## src/rtl/crono_pkg.sv

```systemverilog
// Shared types and default timing constants for the stopwatch button front end.
package crono_pkg;

  typedef enum logic [1:0] {
    IDLE  = 2'd0,
    SHORT = 2'd1,
    LONG  = 2'd2
  } btn_state_t;

  localparam int CLK_HZ = 100_000_000;

  // 10 ms of stable level to accept a change, 1 s of hold for a long press
  localparam int DEBOUNCE_CYCLES_DEF = CLK_HZ / 100;
  localparam int LONG_CYCLES_DEF     = CLK_HZ;

endpackage

```

## src/rtl/crono_debounce.sv

```systemverilog
// Two-flop synchroniser followed by a stability counter; dout_d exposes the
// level dout will take on the next clock so the caller can act on the same edge.
module crono_debounce
  import crono_pkg::*;
#(
  parameter int DEBOUNCE_CYCLES = DEBOUNCE_CYCLES_DEF
) (
  input  logic clk,
  input  logic rst,
  input  logic din,
  output logic dout,
  output logic dout_d
);

  localparam int CW = $clog2(DEBOUNCE_CYCLES + 1);
  localparam logic [CW-1:0] CNT_LAST = CW'(DEBOUNCE_CYCLES - 1);

  (* ASYNC_REG = "TRUE" *) logic sync1_q;
  logic          sync2_q;
  logic [CW-1:0] cnt_q;
  logic [CW-1:0] cnt_d;
  logic          dout_q;
  logic          dout_next;

  // Any cycle where the synchronised level agrees with dout restarts the count
  always_comb begin
    cnt_d     = '0;
    dout_next = dout_q;
    if (sync2_q != dout_q) begin
      if (cnt_q == CNT_LAST) begin
        dout_next = ~dout_q;
      end else begin
        cnt_d = cnt_q + 1'b1;
      end
    end
  end

  always_ff @(posedge clk or negedge rst) begin
    if (!rst) begin
      sync1_q <= 1'b0;
      sync2_q <= 1'b0;
      cnt_q   <= '0;
      dout_q  <= 1'b0;
    end else begin
      sync1_q <= din;
      sync2_q <= sync1_q;
      cnt_q   <= cnt_d;
      dout_q  <= dout_next;
    end
  end

  assign dout   = dout_q;
  assign dout_d = dout_next;

endmodule

```

## src/rtl/crono_button_ctrl.sv

```systemverilog
// Stopwatch button front end: short press toggles run, long press while stopped clears.
// Define CRONO_LAP_EN to add the lap button with freeze/lap outputs.
module crono_button_ctrl
  import crono_pkg::*;
#(
  parameter int DEBOUNCE_CYCLES = DEBOUNCE_CYCLES_DEF,
  parameter int LONG_CYCLES     = LONG_CYCLES_DEF
) (
  input  logic clk,
  input  logic rst,
  input  logic button,
`ifdef CRONO_LAP_EN
  input  logic lap_button,
  output logic lap,
  output logic freeze,
`endif
  output logic pressed,
  output logic running,
  output logic clear,
  output logic ready
);

  localparam int HW = $clog2(LONG_CYCLES + 1);
  localparam logic [HW-1:0] HOLD_LAST = HW'(LONG_CYCLES - 1);
  localparam logic [HW-1:0] HOLD_MAX  = HW'(LONG_CYCLES);

  btn_state_t    state_q, state_d;
  logic [HW-1:0] hold_q, hold_d;
  logic          running_q, running_d;
  logic          clear_q, clear_d;
  logic          ready_q;
  logic          pressed_next;

  crono_debounce #(
    .DEBOUNCE_CYCLES(DEBOUNCE_CYCLES)
  ) u_btn_db (
    .clk   (clk),
    .rst   (rst),
    .din   (button),
    .dout  (pressed),
    .dout_d(pressed_next)
  );

  // The FSM reacts to the debounced level it is about to take, so the run
  // toggle lands on the same edge that pressed falls.
  always_comb begin
    state_d   = state_q;
    hold_d    = hold_q;
    running_d = running_q;
    clear_d   = 1'b0;
    case (state_q)
      IDLE: begin
        if (pressed_next && !pressed) begin
          state_d = SHORT;
          hold_d  = '0;
        end
      end
      SHORT: begin
        if (!pressed_next) begin
          state_d   = IDLE;
          running_d = ~running_q;
        end else begin
          if (hold_q != HOLD_MAX) begin
            hold_d = hold_q + 1'b1;
          end
          if (hold_q == HOLD_LAST) begin
            state_d = LONG;
            clear_d = ~running_q;
          end
        end
      end
      LONG: begin
        if (!pressed_next) begin
          state_d = IDLE;
        end
      end
      default: state_d = IDLE;
    endcase
  end

  always_ff @(posedge clk or negedge rst) begin
    if (!rst) begin
      state_q   <= IDLE;
      hold_q    <= '0;
      running_q <= 1'b0;
      clear_q   <= 1'b0;
      ready_q   <= 1'b0;
    end else begin
      state_q   <= state_d;
      hold_q    <= hold_d;
      running_q <= running_d;
      clear_q   <= clear_d;
      ready_q   <= 1'b1;
    end
  end

  assign running = running_q;
  assign clear   = clear_q;
  assign ready   = ready_q;

`ifdef CRONO_LAP_EN
  logic lap_pressed;
  logic lap_pressed_next;
  logic lap_rise;
  logic freeze_q, freeze_d;
  logic lap_q, lap_d;

  crono_debounce #(
    .DEBOUNCE_CYCLES(DEBOUNCE_CYCLES)
  ) u_lap_db (
    .clk   (clk),
    .rst   (rst),
    .din   (lap_button),
    .dout  (lap_pressed),
    .dout_d(lap_pressed_next)
  );

  assign lap_rise = lap_pressed_next && !lap_pressed;

  // A clear wipes the frozen display along with the counters
  always_comb begin
    freeze_d = freeze_q;
    lap_d    = 1'b0;
    if (clear_d) begin
      freeze_d = 1'b0;
    end else if (lap_rise && running_q) begin
      freeze_d = ~freeze_q;
      lap_d    = 1'b1;
    end else if (lap_rise && freeze_q) begin
      freeze_d = 1'b0;
      lap_d    = 1'b1;
    end
  end

  always_ff @(posedge clk or negedge rst) begin
    if (!rst) begin
      freeze_q <= 1'b0;
      lap_q    <= 1'b0;
    end else begin
      freeze_q <= freeze_d;
      lap_q    <= lap_d;
    end
  end

  assign freeze = freeze_q;
  assign lap    = lap_q;
`endif

endmodule

```

## config.mk

```make
export PLATFORM = asap7
export DESIGN_NAME = crono_button_ctrl
export DESIGN_NICKNAME = d
export VERILOG_FILES = /design/src/rtl/crono_pkg.sv /design/src/rtl/crono_debounce.sv /design/src/rtl/crono_button_ctrl.sv
export SDC_FILE = /design/constraint.sdc
export NUM_CORES = 1
export LEC_CHECK = 0
export BUFFER_PORTS_ARGS = -buffer_cell BUFx2_ASAP7_75t_R
export CAP_MARGIN = 30
export CORE_AREA = 1.2 1.2 14.3 14.5
export CORNER = TC
export CTS_CLUSTER_SIZE = 25
export DETAILED_ROUTE_END_ITERATION = 6
export DIE_AREA = 0 0 15.5 15.7
export PLACE_DENSITY = 0.47
export RECOVER_POWER = 25
export SETUP_SLACK_MARGIN = 15.0
export SLEW_MARGIN = 25
export SYNTH_ARGS = -nofsm -noshare
export SYNTH_HDL_FRONTEND = slang
export SYNTH_SLANG_ARGS = --single-unit
export TNS_END_PERCENT = 100
```

## constraint.sdc

```tcl
# times in ps, capacitances in fF
create_clock -name clk -period 370 [get_ports clk]
set_clock_uncertainty 10 [all_clocks]
set_input_delay 18.5 -clock clk [delete_from_list [all_inputs] [get_ports clk]]
set_output_delay 18.5 -clock clk [all_outputs]
set_load 2 [all_outputs]
```

==> qor.yml, run 1 <==
timing:
  hold_violations: 0
  rsz0062_at_grt: "true"
  setup_viol: 0
  fmax_mhz: 2870
  timing.final.ws_setup_ps: 22.0
  whs_ps: 8.87
  tns_ps: 0
  worst_pin_slew_ps: 100
  fin_crit_ps: 348
  fin_crit_sh: 0.940
  finalMaxSlewViolations: 0
  relSlewSlack: 0.687
drt:
  wl_m2_um: 470
  wl_per_cell_um: 1.93
  via_per_inst: 6.59
  wl_mm: 1.07
  wl_m3_um: 526
  drt_iter0_markers: 121
  drcViolationCount: 0
  vias: 3636
  ant_nets: 0
  drtPass1Iterations: 3
  wl_m4_um: 57
  dr.max_layer_used: "M5"
status:
  status: "complete, no violations"
critical_path:
  timing.rr.start: "hold_q[0]"
  worstSetupStartpointType: "register"
  cp_common_cell: "OR3x1"
  worstPathArrival_ps: 383
  critPathBufInv: 1
  cpPeakStageDelay_ps: 68
  criticalPathCategory: "register to register"
  worstPathCellList: "OR5x1 -> BUFx3 -> OR3x1 -> OR3x2 -> OR3x1 -> NAND2x1 -> AO32x1"
  crit_cells: 7
  required_ps: 405
  crit_path_start: "hold_q[0]"
  end_kind: "register"
  cp_max_fo: 9
  r2r_slack_ps: 22
  r2r.worst_path.cells: 7
  path_delay_family: "simple AND/OR/NAND/NOR gates"
  critPathSlowestCell: "DFFASRHQNx1"
logic_synthesis:
  synth.top_cell.area_share: 0.429
  syn_avg_cell_area_um2: 0.144
  ys.flop_type: "DFFASRHQNx1"
  seq_area_frac_synth: 0.429
  async_flop_share: 1.00
  ys_ff_latch: 55
  synth.distinct_cells: 33
  synth_area_leaders: "DFFASRHQNx1 43%, NAND2x1 6.3%, OR3x1 6.3%"
  yosysTopAreaCell: "DFFASRHQNx1"
  yosysWarnings: 1
  syn-cell-area_um2: 48.6
  syn_inst: 338
job:
  drv_cap: 0
finish:
  layout.nets: 458
  fillers: 848
  drive_gt1_frac: 0.292
  area_growth_pct: 23.0
  final_util: 0.355
  n_antenna_cell: 0
placed_design:
  gp_congestion: 0.533
  place_ws_ps: 11.0
  port_buffers: 6
  dp_hpwl_um: 806
grt:
  grt_max_degree: 21
  grt_pass1_wl_mm: 1.69
  grt_pass1_vias: 3333
  grt_use_total: 0.0541
  grt_overflow_total: 0
power:
  total_power_uw: 219
  ir_worst_vdd_uv: 1740
  power_leakage_uw: 0.0484
  power_density_nw_per_um2: 3660
floorplan:
  pin_count: 7
  start_util: 0.288
  die_area_um2: 243
  die_h_um: 15.7
  rows: 48
  die_w_um: 15.5
  core_area_um2: 169
cts:
  cts_tree: "built"
  clk_path_buf_depth: 2
  cts_root_buf: "BUFx4"
  h-tree-depth: 2
  numCtsBuffers: 5
  cts_sinks: 55
  clkTransAtPathRegs_ps: 32
  clkLatencyLatePin_ps: 62
min_path:
  hp-start: "button"
  hp-class: "input pin to register"
  hold-path-cell-count: 5
-- worst register-to-register path: cells and delay by family, from the launching register on --
| family | cells | stage delay (ps) |
|---|---|---|
| and+or+nand+nor | 5 | 196 |
| AOI/OAI and AO/OA | 1 | 26 |
| buffers and inverters | 1 | 32 |
| DFF | 1 | 68 |
-- Yosys cell counts (3+ instances only) --
master / n
AND2x2: 10
AND3x1: 21
AND4x1: 13
AND5x1: 6
AO21x1: 5
AO31x2: 9
AO32x1: 6
AOI21x1: 3
AOI22x1: 6
BUFx2: 11
BUFx3: 3
DFFASRHQNx1: 55
INVx1: 35
NAND2x1: 35
NOR2x1: 9
OA211x2: 5
OA21x2: 5
OA31x2: 3
OAI21x1: 7
OAI22x1: 5
OR2x2: 13
OR3x1: 35
OR4x1: 17
OR5x1: 7
XOR2x2: 3
-- layout by cell type, fill, tap and decap left out, types with 2 or more instances in the layout --
| cell | n |
|---|---|
| OR4x1 | 17 |
| BUFx4 | 5 |
| OA31x2 | 3 |
| OR5x1 | 7 |
| AO21x1 | 5 |
| XOR2x2 | 3 |
| XNOR2x2 | 2 |
| OA211x2 | 5 |
| AOI21x1 | 3 |
| OAI22x1 | 5 |
| BUFx3 | 50 |
| AOI22x1 | 6 |
| OR3x1 | 33 |
| OA22x2 | 2 |
| TIEHIx1 | 56 |
| OR3x2 | 2 |
| NOR2x1 | 9 |
| NAND2x1 | 35 |
| OAI21x1 | 7 |
| OR2x2 | 13 |
| AND4x1 | 13 |
| DFFASRHQNx1 | 55 |
| BUFx6f | 3 |
| NOR3x1 | 2 |
| AO31x2 | 9 |
| AO32x1 | 6 |
| AND2x2 | 10 |
| OA21x2 | 5 |
| INVx1 | 35 |
| AND3x1 | 21 |
| BUFx2 | 16 |
| AND5x1 | 6 |
-- layout make-up --
cell class,instances,area (µm²),area share
Clock buffer,7,0.889,0.0149
Clock inverter,1,0.0729,0.00122
Inverter,35,1.53,0.0256
Multi-Input combinational cell,232,25.0,0.418
Sequential cell,55,20.8,0.349
Tap cell,96,2.80,0.0468
Tie cell,56,2.45,0.0410
Timing Repair Buffer,70,6.21,0.104
-- sequential cells by signal, summed over array words and instances (netlist names) --
name / flops
clear: 1
u_btn_db.sync2_q: 1
u_btn_db.sync1_q: 1
state_q: 2
u_btn_db.cnt_q: 20
u_btn_db.dout: 1
hold_q: 27
running: 1
ready: 1
-- path summary, 6_finish.rpt --
path,endpoint
worst max-delay path,hold_q[18]
worst min-delay path,u_btn_db.sync1_q
worst max register to register,hold_q[18]
worst min register to register,u_btn_db.sync2_q
max in group asynchronous,u_btn_db.cnt_q[7]
min in group asynchronous,hold_q[23]
-- report_power, final --
part	internal, µW	switching [µW]	total, µW
Clock	46.2	57.6	104
Combinational	5.19	10.7	15.9
Sequential	98.5	0.720	99.2
-- routing by layer --
| metal | GRT usage | vias up |
|---|---|---|
| M7 | 0 | - |
| M6 | 0 | 0 |
| M5 | 0.0101 | 0 |
| M4 | 0.0137 | 11 |
| M3 | 0.108 | 134 |
| M2 | 0.130 | 2088 |
| M1 | - | 1403 |
-- logic make-up (layout without fill, tap and decap cells) --
kind of cell    Yosys count  count (layout)  synth area share
flops                    55              55             0.429
simple gates            169             169             0.325
other cells               1              56          0.000900
compound gates           58              58             0.173
buf+inv                  50             113            0.0564
xor+xnor                  5               5            0.0165
-- per-stage QoR --
| stage | cell area [µm²] | instances |
|---|---|---|
| after floorplan | 51.1 | 393 |
| after global placement | 57.4 | 528 |
| after detailed placement | 57.9 | 530 |
| after CTS | 59.5 | 547 |
| after global routing | 59.8 | 552 |
| final | 59.8 | 552 |
-- repair_timing --
action | 4_1_cts | 5_1_grt
hold endpoints to repair | 30 | 0
resized for setup | 1 | 1
setup endpoints to repair | 6 | 4
pin swaps | 0 | 1
setup buffers | 0 | 5
hold buffers | 9 | 0
Note: power is estimated with default switching activity, not from simulation.
==> inputs of run 2 (changes only) <==
CORE_AREA = 1 1 14.1 14.3   (was 1.2 1.2 14.3 14.5)
DIE_AREA = 0 0 15.1 15.3   (was 0 0 15.5 15.7)
HOLD_SLACK_MARGIN = 15.0   (was default)
==> qor.yml, run 2 (synthesized netlist as in run 1, its figures left out) <==
drt:
  via_per_inst: 6.65  # +0.99%
  drt_iter0_markers: 58  # -52%
  vias: 3652  # +0.44%
  wl_mm: 1.05  # -1.5%
  wl_per_cell_um: 1.91  # -0.96%
  drtPass1Iterations: 3  # unchanged
  drcViolationCount: 0  # unchanged
  ant_nets: 0  # unchanged
placed_design:
  port_buffers: 6  # unchanged
  place_inst: 527  # -0.57%
  dp_hpwl_um: 765  # -5.1%
  gp_congestion: 0.563  # +5.6%
floorplan:
  start_util: 0.287  # -0.00119
  rows: 48  # unchanged
  die_w_um: 15.1  # -2.6%
  die_area_um2: 231  # -5.1%
  core_area_um2: 169  # +0.42%
  die_h_um: 15.3  # -2.5%
  pin_count: 7  # unchanged
power:
  ir_worst_vdd_uv: 1510  # -13%
  power_leakage_uw: 0.0476  # -1.7%
  power_density_nw_per_um2: 3560  # -2.7%
finish:
  layout.nets: 455  # -0.66%
  n_antenna_cell: 0  # unchanged
  seq_area_um2: 20.8  # unchanged
  final_common_cell: "TIEHIx1"
  largest_register_ff_count: 27  # unchanged
  fillers: 838  # -1.2%
  multi_input_area_um2: 25.0  # about the same
  layout_common_cells: "56 x TIEHIx1, 55 x DFFASRHQNx1, 46 x BUFx3, 35 x INVx1, 35 x NAND2x1"
  drive_gt1_frac: 0.289  # -0.00248
  stdcell_count: 549  # -0.54%
  top_register: "hold_q"
  reg.largest.list: "hold_q (27), u_btn_db.cnt_q (20), state_q (2)"
  area_growth_pct: 22.1
timing:
  hold_violations: 0  # unchanged
  finalMaxSlewViolations: 0  # unchanged
  tns_ps: 0  # unchanged
  fmax_mhz: 2890  # +0.56%
  relSlewSlack: 0.447  # -0.240
  fin_crit_ps: 346  # -1.95 ps
  fin_crit_sh: 0.935  # -0.00526
  worst_pin_slew_ps: 177  # +76.9 ps
  setup_viol: 0  # unchanged
  rsz0062_at_grt: "true"
cts:
  h-tree-depth: 2  # unchanged
  clkLatencyLatePin_ps: 61  # about the same
  cts_tree: "built"
  clkTransAtPathRegs_ps: 29  # -3 ps
  cts_root_buf: "BUFx4"
  clk_path_buf_depth: 2  # unchanged
  cts_sinks: 55  # unchanged
  numCtsBuffers: 5  # unchanged
grt:
  grt_use_total: 0.0575  # +0.00341
  grt_overflow_total: 0  # unchanged
  grt_max_degree: 37  # +76%
  grt_pass1_vias: 3381  # +1.4%
  grt_pass1_wl_mm: 1.68  # -0.30%
critical_path:
  worstPathArrival_ps: 395  # +12 ps
  end_kind: "register"
  cp_max_fo: 12  # +3
  worstSetupStartpointType: "register"
  required_ps: 419  # +14 ps
  criticalPathCategory: "register to register"
job:
  drv_cap: 0  # unchanged
min_path:
  hp-class: "input pin to register"
status:
  status: "complete, no violations"
-- run 2: layout make-up --
cell class | count | area share
clock buffers | 8 | 0.0145
flip-flops and latches | 55 | 0.351
repair buffers | 67 | 0.0985
inverters | 35 | 0.0258
tie cells | 56 | 0.0413
multi-input cells | 232 | 0.422
well taps | 96 | 0.0472
-- run 2: path summary, 6_finish.rpt --
| kind | slack (ps) | end | start | depth (start not counted) |
|---|---|---|---|---|
| setup reg to reg | 24 | hold_q[14] | hold_q[13] | 7 |
| hold / removal | 30 | u_btn_db.sync1_q | button | 6 |
| max in group asynchronous | 268 | u_btn_db.cnt_q[7] | rst | 5 |
| hold reg to reg | 38 | u_btn_db.sync2_q | u_btn_db.sync1_q | 1 |
| min in group asynchronous | 32 | hold_q[24] | rst | 5 |
| setup / recovery | 24 | hold_q[14] | hold_q[13] | 7 |
-- run 2: per-stage QoR --
step | area, µm² | worst slack (ps) | util | hold slack, ps | power [µW]
after global routing | 59.4 | 14.7 | 0.350 | 24.5 | 221
final | 59.4 | 24.0 | 0.350 | 29.6 | 211
after floorplan | 51.1 | 11.9 | - | -12.7 | 111
after global placement | 57.4 | 22.4 | 0.339 | 14.5 | 117
after CTS | 59.0 | 21.6 | 0.348 | 26.8 | 215
after detailed placement | 57.4 | 15.7 | 0.339 | 14.1 | 117
-- run 2: power by group --
part,internal [µW],switching (µW)
clock network,41.3,55.3
registers,98.6,0.777
logic,4.60,10.8
-- run 2: repair_timing --
action / CTS / global route
hold endpoints to repair: 37 / 0
setup buffers: 0 / 4
hold buffers: 10 / 0
pin swaps: 0 / 1
resized for setup: 1 / 2
endpoints found under the setup margin: 1 / 6
-- run 2: metal layers --
layer | track usage | routed length [µm] | vias up
M1 | - | - | 1397
M2 | 0.133 | 445 | 2098
M3 | 0.119 | 541 | 146
M4 | 0.0127 | 49 | 11
M5 | 0.0135 | 14 | 0
M6 | 0 | 0 | 0
M7 | 0 | 0 | -
-- run 2: worst max-delay path: stages (launching register included) --
cell	delay (ps)
DFFASRHQNx1	79
OR3x1	48
OR4x1	43
OR4x1	44
AND2x2	32
BUFx6f	29
AND3x2	27
AO32x1	31
